`src/rtl/systolic_fir_tdm_if.sv`:
```
// systolic_fir_tdm_if: sample, coefficient-bank and status signals of the TDM FIR.
interface systolic_fir_tdm_if #(
  parameter int DW = 16,
  parameter int CW = 16,
  parameter int TAPS = 8,
  parameter int TW = 32
);
  logic [TW-1:0] timing;
  logic signed [DW-1:0] xin;
  logic coef_we;
  logic [$clog2(TAPS)-1:0] coef_addr;
  logic signed [CW-1:0] coef_data;
  logic coef_commit;
  logic sat_clr;
  logic signed [DW-1:0] yout;
  logic yout_valid;
  logic frame_tick;
  logic sat_flag;
  logic timing_err;
  modport master (
    output timing, xin, coef_we, coef_addr, coef_data, coef_commit, sat_clr,
    input  yout, yout_valid, frame_tick, sat_flag, timing_err
  );
  modport slave (
    input  timing, xin, coef_we, coef_addr, coef_data, coef_commit, sat_clr,
    output yout, yout_valid, frame_tick, sat_flag, timing_err
  );
endinterface

```
`src/rtl/systolic_fir_tdm.sv`:
```
// systolic_fir_tdm: time-multiplexed FIR, one pipelined MAC walks all taps once per sample frame,
// with double-buffered coefficients, round-half-up scaling, saturation and a frame-length check.
module systolic_fir_tdm #(
  parameter int DW = 16,
  parameter int CW = 16,
  parameter int TAPS = 8,
  parameter int FRAC = 14,
  parameter int ACCW = 40,
  parameter int TW = 32
) (
  input logic clk30x,
  input logic rst,
  systolic_fir_tdm_if.slave bus
);
  localparam int AW = $clog2(TAPS);
  localparam int PW = DW + CW;
  localparam logic signed [ACCW-1:0] RND = {{(ACCW-FRAC){1'b0}}, 1'b1, {(FRAC-1){1'b0}}};
  localparam logic signed [ACCW-1:0] YMAX = {{(ACCW-DW+1){1'b0}}, {(DW-1){1'b1}}};
  localparam logic signed [ACCW-1:0] YMIN = ~YMAX;

  logic [TW-1:0] cnt_q, cnt_d, timing_q;
  logic signed [DW-1:0] x_q [TAPS];
  logic signed [CW-1:0] c_q [TAPS];
  logic signed [CW-1:0] shadow_q [TAPS];
  logic signed [PW-1:0] p_q;
  logic signed [ACCW-1:0] acc_q, acc_d, sum, sh;
  logic [AW-1:0] idx;
  logic signed [DW-1:0] yout_q;
  logic yout_valid_q, frame_tick_q, sat_flag_q, timing_err_q, pending_q;
  logic wrap, start, issue, mac_add, fire, hi, lo;

  // The frame-length check is registered at the wrap from the value being loaded into
  // timing_q, so it is already valid during the cnt==0 cycle of the frame it describes.
  always_comb begin
    wrap = cnt_q == timing_q;
    start = cnt_q == '0;
    cnt_d = wrap ? '0 : cnt_q + 1'b1;
    issue = !timing_err_q && cnt_q >= TW'(1) && cnt_q <= TW'(TAPS);
    mac_add = !timing_err_q && cnt_q >= TW'(2) && cnt_q <= TW'(TAPS + 1);
    fire = !timing_err_q && cnt_q == TW'(TAPS + 1);
    idx = AW'(cnt_q - 1'b1);
    acc_d = start ? '0 : mac_add ? acc_q + {{(ACCW-PW){p_q[PW-1]}}, p_q} : acc_q;
    sum = acc_d + RND;
    sh = sum >>> FRAC;
    hi = sh > YMAX;
    lo = sh < YMIN;
  end

  always_ff @(posedge clk30x or negedge rst) begin
    if (!rst) begin
      cnt_q <= '0;
      timing_q <= '0;
      x_q <= '{default: '0};
      c_q <= '{default: '0};
      shadow_q <= '{default: '0};
      p_q <= '0;
      acc_q <= '0;
      yout_q <= '0;
      yout_valid_q <= 1'b0;
      frame_tick_q <= 1'b0;
      sat_flag_q <= 1'b0;
      timing_err_q <= 1'b0;
      pending_q <= 1'b0;
    end else begin
      cnt_q <= cnt_d;
      if (wrap) begin
        timing_q <= bus.timing;
        timing_err_q <= bus.timing < TW'(TAPS + 2);
      end
      frame_tick_q <= wrap;
      if (start) begin
        x_q[0] <= bus.xin;
        for (int k = 1; k < TAPS; k++) x_q[k] <= x_q[k-1];
        if (pending_q) c_q <= shadow_q;
      end
      pending_q <= (pending_q && !start) || bus.coef_commit;
      if (bus.coef_we) shadow_q[bus.coef_addr] <= bus.coef_data;
      if (issue) p_q <= x_q[idx] * c_q[idx];
      acc_q <= acc_d;
      yout_valid_q <= fire;
      if (fire) yout_q <= hi ? YMAX[DW-1:0] : lo ? YMIN[DW-1:0] : sh[DW-1:0];
      sat_flag_q <= (fire && (hi || lo)) || (sat_flag_q && !bus.sat_clr);
    end
  end

  assign bus.yout = yout_q;
  assign bus.yout_valid = yout_valid_q;
  assign bus.frame_tick = frame_tick_q;
  assign bus.sat_flag = sat_flag_q;
  assign bus.timing_err = timing_err_q;
endmodule
```
`src/flat_wrapper.sv`:
```
// flat-port wrapper written by rule: the top's interface ports become plain ports
module systolic_fir_tdm_flat 
#(
  parameter int DW = 16,
  parameter int CW = 16,
  parameter int TAPS = 8,
  parameter int FRAC = 14,
  parameter int ACCW = 40,
  parameter int TW = 32
)
  (clk30x, rst, bus_timing, bus_xin, bus_coef_we, bus_coef_addr, bus_coef_data, bus_coef_commit, bus_sat_clr, bus_yout, bus_yout_valid, bus_frame_tick, bus_sat_flag, bus_timing_err);
  systolic_fir_tdm_if #(.DW(DW), .CW(CW), .TAPS(TAPS), .TW(TW)) bus_i ();
  input logic clk30x;
  input logic rst;
  input wire logic [$bits(bus_i.timing)-1:0] bus_timing;
  input wire logic [$bits(bus_i.xin)-1:0] bus_xin;
  input wire logic [$bits(bus_i.coef_we)-1:0] bus_coef_we;
  input wire logic [$bits(bus_i.coef_addr)-1:0] bus_coef_addr;
  input wire logic [$bits(bus_i.coef_data)-1:0] bus_coef_data;
  input wire logic [$bits(bus_i.coef_commit)-1:0] bus_coef_commit;
  input wire logic [$bits(bus_i.sat_clr)-1:0] bus_sat_clr;
  output wire logic [$bits(bus_i.yout)-1:0] bus_yout;
  output wire logic [$bits(bus_i.yout_valid)-1:0] bus_yout_valid;
  output wire logic [$bits(bus_i.frame_tick)-1:0] bus_frame_tick;
  output wire logic [$bits(bus_i.sat_flag)-1:0] bus_sat_flag;
  output wire logic [$bits(bus_i.timing_err)-1:0] bus_timing_err;
  assign bus_i.timing = bus_timing;
  assign bus_i.xin = bus_xin;
  assign bus_i.coef_we = bus_coef_we;
  assign bus_i.coef_addr = bus_coef_addr;
  assign bus_i.coef_data = bus_coef_data;
  assign bus_i.coef_commit = bus_coef_commit;
  assign bus_i.sat_clr = bus_sat_clr;
  assign bus_yout = bus_i.yout;
  assign bus_yout_valid = bus_i.yout_valid;
  assign bus_frame_tick = bus_i.frame_tick;
  assign bus_sat_flag = bus_i.sat_flag;
  assign bus_timing_err = bus_i.timing_err;
  systolic_fir_tdm #(.DW(DW), .CW(CW), .TAPS(TAPS), .FRAC(FRAC), .ACCW(ACCW), .TW(TW)) u_core (.clk30x(clk30x), .rst(rst), .bus(bus_i));
endmodule
```
`config.mk`:
```
export PLATFORM = asap7
export DESIGN_NAME = systolic_fir_tdm_flat
export DESIGN_NICKNAME = d
export VERILOG_FILES = /design/src/rtl/systolic_fir_tdm_if.sv /design/src/rtl/systolic_fir_tdm.sv /design/src/flat_wrapper.sv
export SDC_FILE = /design/constraint.sdc
export NUM_CORES = 2
export LEC_CHECK = 0
export ABC_AREA = 0
export ABC_CLOCK_PERIOD_IN_PS = 1000
export BUFFER_PORTS_ARGS = -buffer_cell BUFx2_ASAP7_75t_R
export CORE_MARGIN = 1.5
export CORE_UTILIZATION = 45
export CORNER = BC
export DETAILED_ROUTE_END_ITERATION = 10
export GPL_ROUTABILITY_DRIVEN = 0
export PLACE_DENSITY = 0.72
export SYNTH_ARGS = -nofsm -noshare
export SYNTH_HDL_FRONTEND = slang
export SYNTH_SLANG_ARGS = --single-unit
export TNS_END_PERCENT = 30
```
`constraint.sdc`:
```
# times in ps, capacitances in fF
create_clock -name clk30x -period 1000 [get_ports clk30x]
set_input_delay 200 -clock clk30x [delete_from_list [all_inputs] [get_ports clk30x]]
set_output_delay 200 -clock clk30x [all_outputs]
set_load 0.5 [all_outputs]
```
After elaboration in Yosys (flattened, before gate mapping)
Cells that the tools add are included.
{"block": "classes", "n_reduce_logical": 17, "mux": 14, "bitwise": 2, "magnitude_cmp": 10, "n_eq_ne": 2, "n_addsub": 4, "n_mul": 1}
{"operator": "$bwmux W128", "n": 1}
{"operator": "$mux W16", "n": 7}
{"operator": "$bmux W16 S3", "n": 2}
{"operator": "$mux W40", "n": 2}
{"operator": "$le A32 B4 Y1 const B", "n": 2}
{"operator": "$demux W16 S3", "n": 1}
{"operator": "$add A40 B15 Y40 const B", "n": 1}
{"operator": "$add A40 B40 Y40", "n": 1}
{"operator": "$add A32 B1 Y32 const B", "n": 1}
{"operator": "$eq A32 B32 Y1", "n": 1}
{"operator": "$eq A32 B4 Y1 const B", "n": 1}
{"operator": "$ge A32 B1 Y1 const B", "n": 1}
{"operator": "$ge A32 B2 Y1 const B", "n": 1}
{"operator": "$logic_not A32 Y1", "n": 1}
{"operator": "$lt A32 B4 Y1 const B", "n": 1}
{"operator": "$mul A16 B16 Y32", "n": 1}
{"operator": "$mux W32", "n": 1}
{"operator": "$gt A26 B16 Y1 const B", "n": 1}
{"operator": "$lt A26 B16 Y1 const B", "n": 1}
{"operator": "$logic_and A1 B1 Y1", "n": 9}
{"operator": "$ge A4 B4 Y1 const B", "n": 2}
{"operator": "$not A3 Y4", "n": 2}
{"operator": "$lt A4 B1 Y1 const B", "n": 1}
{"operator": "$logic_not A1 Y1", "n": 3}
{"operator": "3 further kinds", "n": 5}
{"block": "word_totals", "ff_bits": 541, "inputBits": 72, "out_inout_bits": 20, "elab_cells": 84}

Logic depth before layout (Yosys ltp)
{"block": "logic_depth", "ltp_word": 10, "mapped_depth": 40, "depth_no_buf": 34}

Worst setup path after synthesis
No wires, ideal clock.
{"block": "synth_timing", "path_kind": "register to register", "start": "register u_core.cnt_q[1]", "end": "register u_core.p_q[30]", "stages_incl_launch_ff": 41, "period_less_slack_ps": 961.0, "path_slack_ps": 39.0, "required_ps": 985.2, "setup_ps": 14.8, "arrival_ps": 946.2, "path_buffers": 7, "cell_sequence": "DFFASRHQNx1 BUFx2 BUFx2 BUFx2 BUFx2 BUFx2 BUFx2 NAND2x1 OA211x2 OR3x1 AND2x2 BUFx2 AND2x2 FAx1 INVx1 FAx1 INVx1 FAx1 [5 not listed] FAx1 AOI22x1 AO32x1 AO21x1 OA211x2 OA31x2 OAI21x1 OA21x2 MAJx2 OA211x2 OA222x2 OR3x1 AO22x1 MAJx2 MAJx2 XNOR2x2 NOR2x1 AO21x1"}
{"block": "synth_between", "elab_chain_len": 6, "elab_cells_between_ends": 13, "classes_between": "add/sub: 1; mul: 1; order compare: 2; mux: 6; bitwise: 1; reduce/logical: 2"}
{"element": "start: declaration", "line": "systolic_fir_tdm.sv:21", "source": "logic [TW-1:0] cnt_q, cnt_d, timing_q;"}
{"element": "start signal: assignment", "line": "systolic_fir_tdm.sv:65", "source": "cnt_q <= cnt_d;"}
{"element": "$sub A3 B1 Y3", "line": "systolic_fir_tdm.sv:41", "source": "idx = AW'(cnt_q - 1'b1);"}
{"element": "$not A3 Y4 (implied by the code)", "line": "systolic_fir_tdm.sv:78", "source": "if (issue) p_q <= x_q[idx] * c_q[idx];"}
{"element": "$bmux W16 S3", "line": "systolic_fir_tdm.sv:78"}
{"element": "$mux W16 (implied by the code) (2 in series)", "line": "systolic_fir_tdm.sv:78"}
{"element": "$mul A16 B16 Y32", "line": "systolic_fir_tdm.sv:78"}
{"element": "end signal: assignment", "line": "systolic_fir_tdm.sv:78"}
{"element": "end: declaration", "line": "systolic_fir_tdm.sv:25", "source": "logic signed [PW-1:0] p_q;"}
Parallel ways exist; a longest one is shown, timed or not. The select of a mux whose other input is x is not followed.
A chain may end at the register's enable or synchronous reset.

Worst setup path after layout
{"block": "layout_timing", "start": "register u_core.cnt_q[0]", "end": "register u_core.p_q[30]"}
Same word-level chain as after synthesis.

==> results.tsv <==
metric	value	unit
portBuffers	91	
clk_pin_slew	17	ps
cp.required	1060	ps
max-vdd-ir-drop	1.667	mV
status	finished, final reports clean	
drcViolationCount	0	
ctsLongestPathBuffers	3	
worst_slack	40.82	ps
slew_violations	0	
synth_area	549.9	sq um
setup_violations	0	
ios	92	
grt_util_all_layers	9.261	%
grt_pass1_vias	32690	
path_class	register to register	
clk_latency	86	ps
worstMarginPinSlew	315.6	ps
layout.area.seq	205.1	sq um
hold_class	register to register	
routedWlPerCell	2.373	um
synthFlopType	DFFASRHQNx1	
p_leak	343.1	nW
diodes	0	
seq_area_frac_synth	37.30	%
period_minus_slack	959.2	ps
start_util	45.19	%
avgSynthCellArea	0.1411	sq um
path_common_cell	FAx1	
grt_overflow_total	0	
endpoint_kind	register	
drt_iter0_markers	1239	
clock-sinks	541	
layout_common_cells	DFFASRHQNx1, TIEHIx1, INVx1	
area_delta_synth_final	7.334	%
htree_num_levels	1	
finalWirelength	11.20	mm
cpMaxStageDelayCell	FAx1	
ys.warnings.count	1	
crit_path_max_fanout	24	
power.density	3721	mW/mm^2
slew_headroom	1.370	%
m2_length	4.103	mm
fp.dieH	37.96	um
wl_m3	5.845	mm
fin_skew	15.29	ps
dr.pass1.iters	4	
cp_top_family	adder cells	
multi_input_area	306.5	sq um
cp_data_arrival_time	1019	ps
wl_m4	1.103	mm
root_buffer	BUFx8	
grt_max_degree	136	
startpoint_type	register	
hold_violations	0	
fin_tns_setup	0	ps
synthCells	3897	
cts_tree	done	
grt_pass1_wl	17.77	mm
cp_num_buf_inv	3	
rsz0062_at_grt	no	
core-area	0.001217	sq mm
vias	35940	
fin_nets	4678	
final_antenna_net_count	0	
cts_buffers	29	
maxCapViolations	0	
hpwlAfterDp	8.013	mm
finalCritPeriodShare	95.92	%
rows	129	
die_area	0.001441	sq mm
ys_async_sr_fraction	100.0	%
timing.fmax	1.043	GHz
fillers	6016	
ys_types	44	
ys_ff_latch	541	
pre_cts_ws	36.53	ps
viasPerCell	7.616	
cpPeakStageDelay	94	ps
drive_gt1_share	27.23	%
die_x	37.96	um
==> flip-flops by register name, indices dropped and copies added, names as in the netlist <==
signal	flops
u_core.pending_q	1
u_core.p_q	32
u_core.bus.timing_err	1
u_core.bus.frame_tick	1
u_core.acc_q	40
u_core.c_q	128
u_core.timing_q	32
u_core.bus.yout_valid	1
u_core.cnt_q	32
u_core.shadow_q	128
u_core.bus.sat_flag	1
u_core.x_q	128
u_core.bus.yout	16
==> synth_stat cells, drive strengths merged, types with 73 or more instances <==
master	count	area share [%]
AND2	309	4.9
AND3	169	2.7
AO21	232	3.7
AOI21	111	2.4
AOI22	131	3.5
BUF	233	3.1
DFFASRHQN	541	37
FA	232	8.6
INV	489	3.9
NAND2	299	4.8
NOR2	188	3.0
OA21	205	3.8
OR3	73	1.2
XNOR2	118	3.4
XOR2	128	3.7
==> cells by family (layout without fill, tap and decap cells) <==
group	Yosys count	count (layout)	synth area share, %
fa+ha+maj	301	301	10.26
xor+xnor	246	246	7.178
flops	541	541	37.30
compound gates	897	897	18.85
simple gates	1189	1189	19.39
other cells	1	541	0.007955
buf+inv	722	681	7.016
==> cell type report <==
cell class              instances  share of cell area [%]
multi-input cells            2633                   51.93
flip-flops and latches        541                   34.75
tie cells                     541                   4.009
inverters                     489                   3.629
repair buffers                139                   1.961
clock buffers                  40                   1.833
well taps                     323                   1.596
clock inverters                13                  0.2940
==> path summary, 6_finish.rpt <==
check,endpoint,slack (ps),cells after the start,startpoint
setup / recovery,u_core.p_q[30],41,31,u_core.cnt_q[0]
min in group asynchronous,u_core.bus.yout_valid,126,1,rst
setup reg to reg,u_core.p_q[30],41,31,u_core.cnt_q[0]
max in group asynchronous,u_core.c_q[105],637,2,rst
hold reg to reg,u_core.c_q[12],33,1,u_core.shadow_q[12]
hold / removal,u_core.c_q[12],33,1,u_core.shadow_q[12]
==> metal layers <==
layer  global-route usage, %  vias to the layer above
M3                     19.66                     2110
M1                         -                    12710
M5                    0.9205                        2
M6                         0                        0
M4                     1.495                      132
M7                         0                        -
M2                     22.92                    20990
==> metrics by stage <==
| stage | total power, mW | hold WS (ps) | cell area [sq um] | std cells | util, % |
|---|---|---|---|---|---|
| finish | 2.196 | 33.24 | 590.2 | 4719 | 48.50 |
| global route | 2.260 | 34.23 | 590.2 | 4719 | 48.50 |
| CTS | 2.201 | 32.27 | 589.6 | 4715 | 48.45 |
| detailed placement | 1.588 | 38.90 | 577.0 | 4662 | 47.42 |
| global placement | 1.583 | 38.73 | 577.0 | 4662 | 47.42 |
| floorplan | 1.499 | 37.35 | 573.5 | 4437 | - |
==> what timing repair did <==
item,4_1_cts,5_1_grt
setup buffers,0,3
hold buffers,0,0
endpoints found under the setup margin,0,1
gates resized for setup,0,1
==> worst register-to-register path, delay by kind of cell (launching register included) <==
| family | cells | stage delay, ps |
|---|---|---|
| buffers and inverters | 3 | 40 |
| AOI/OAI and AO/OA | 10 | 213 |
| adders and majority gates | 8 | 301 |
| and+or+nand+nor | 7 | 200 |
| DFF | 1 | 74 |
| xor gates and xnor gates | 3 | 115 |
==> power breakdown <==
part	internal [mW]	switching, mW	leakage [nW]	total, mW
combinational	0.343	0.324	269	0.667
clock	0.317	0.302	11.8	0.620
sequential	0.780	0.129	62.2	0.909
Note: power is estimated with default switching activity, not from simulation.
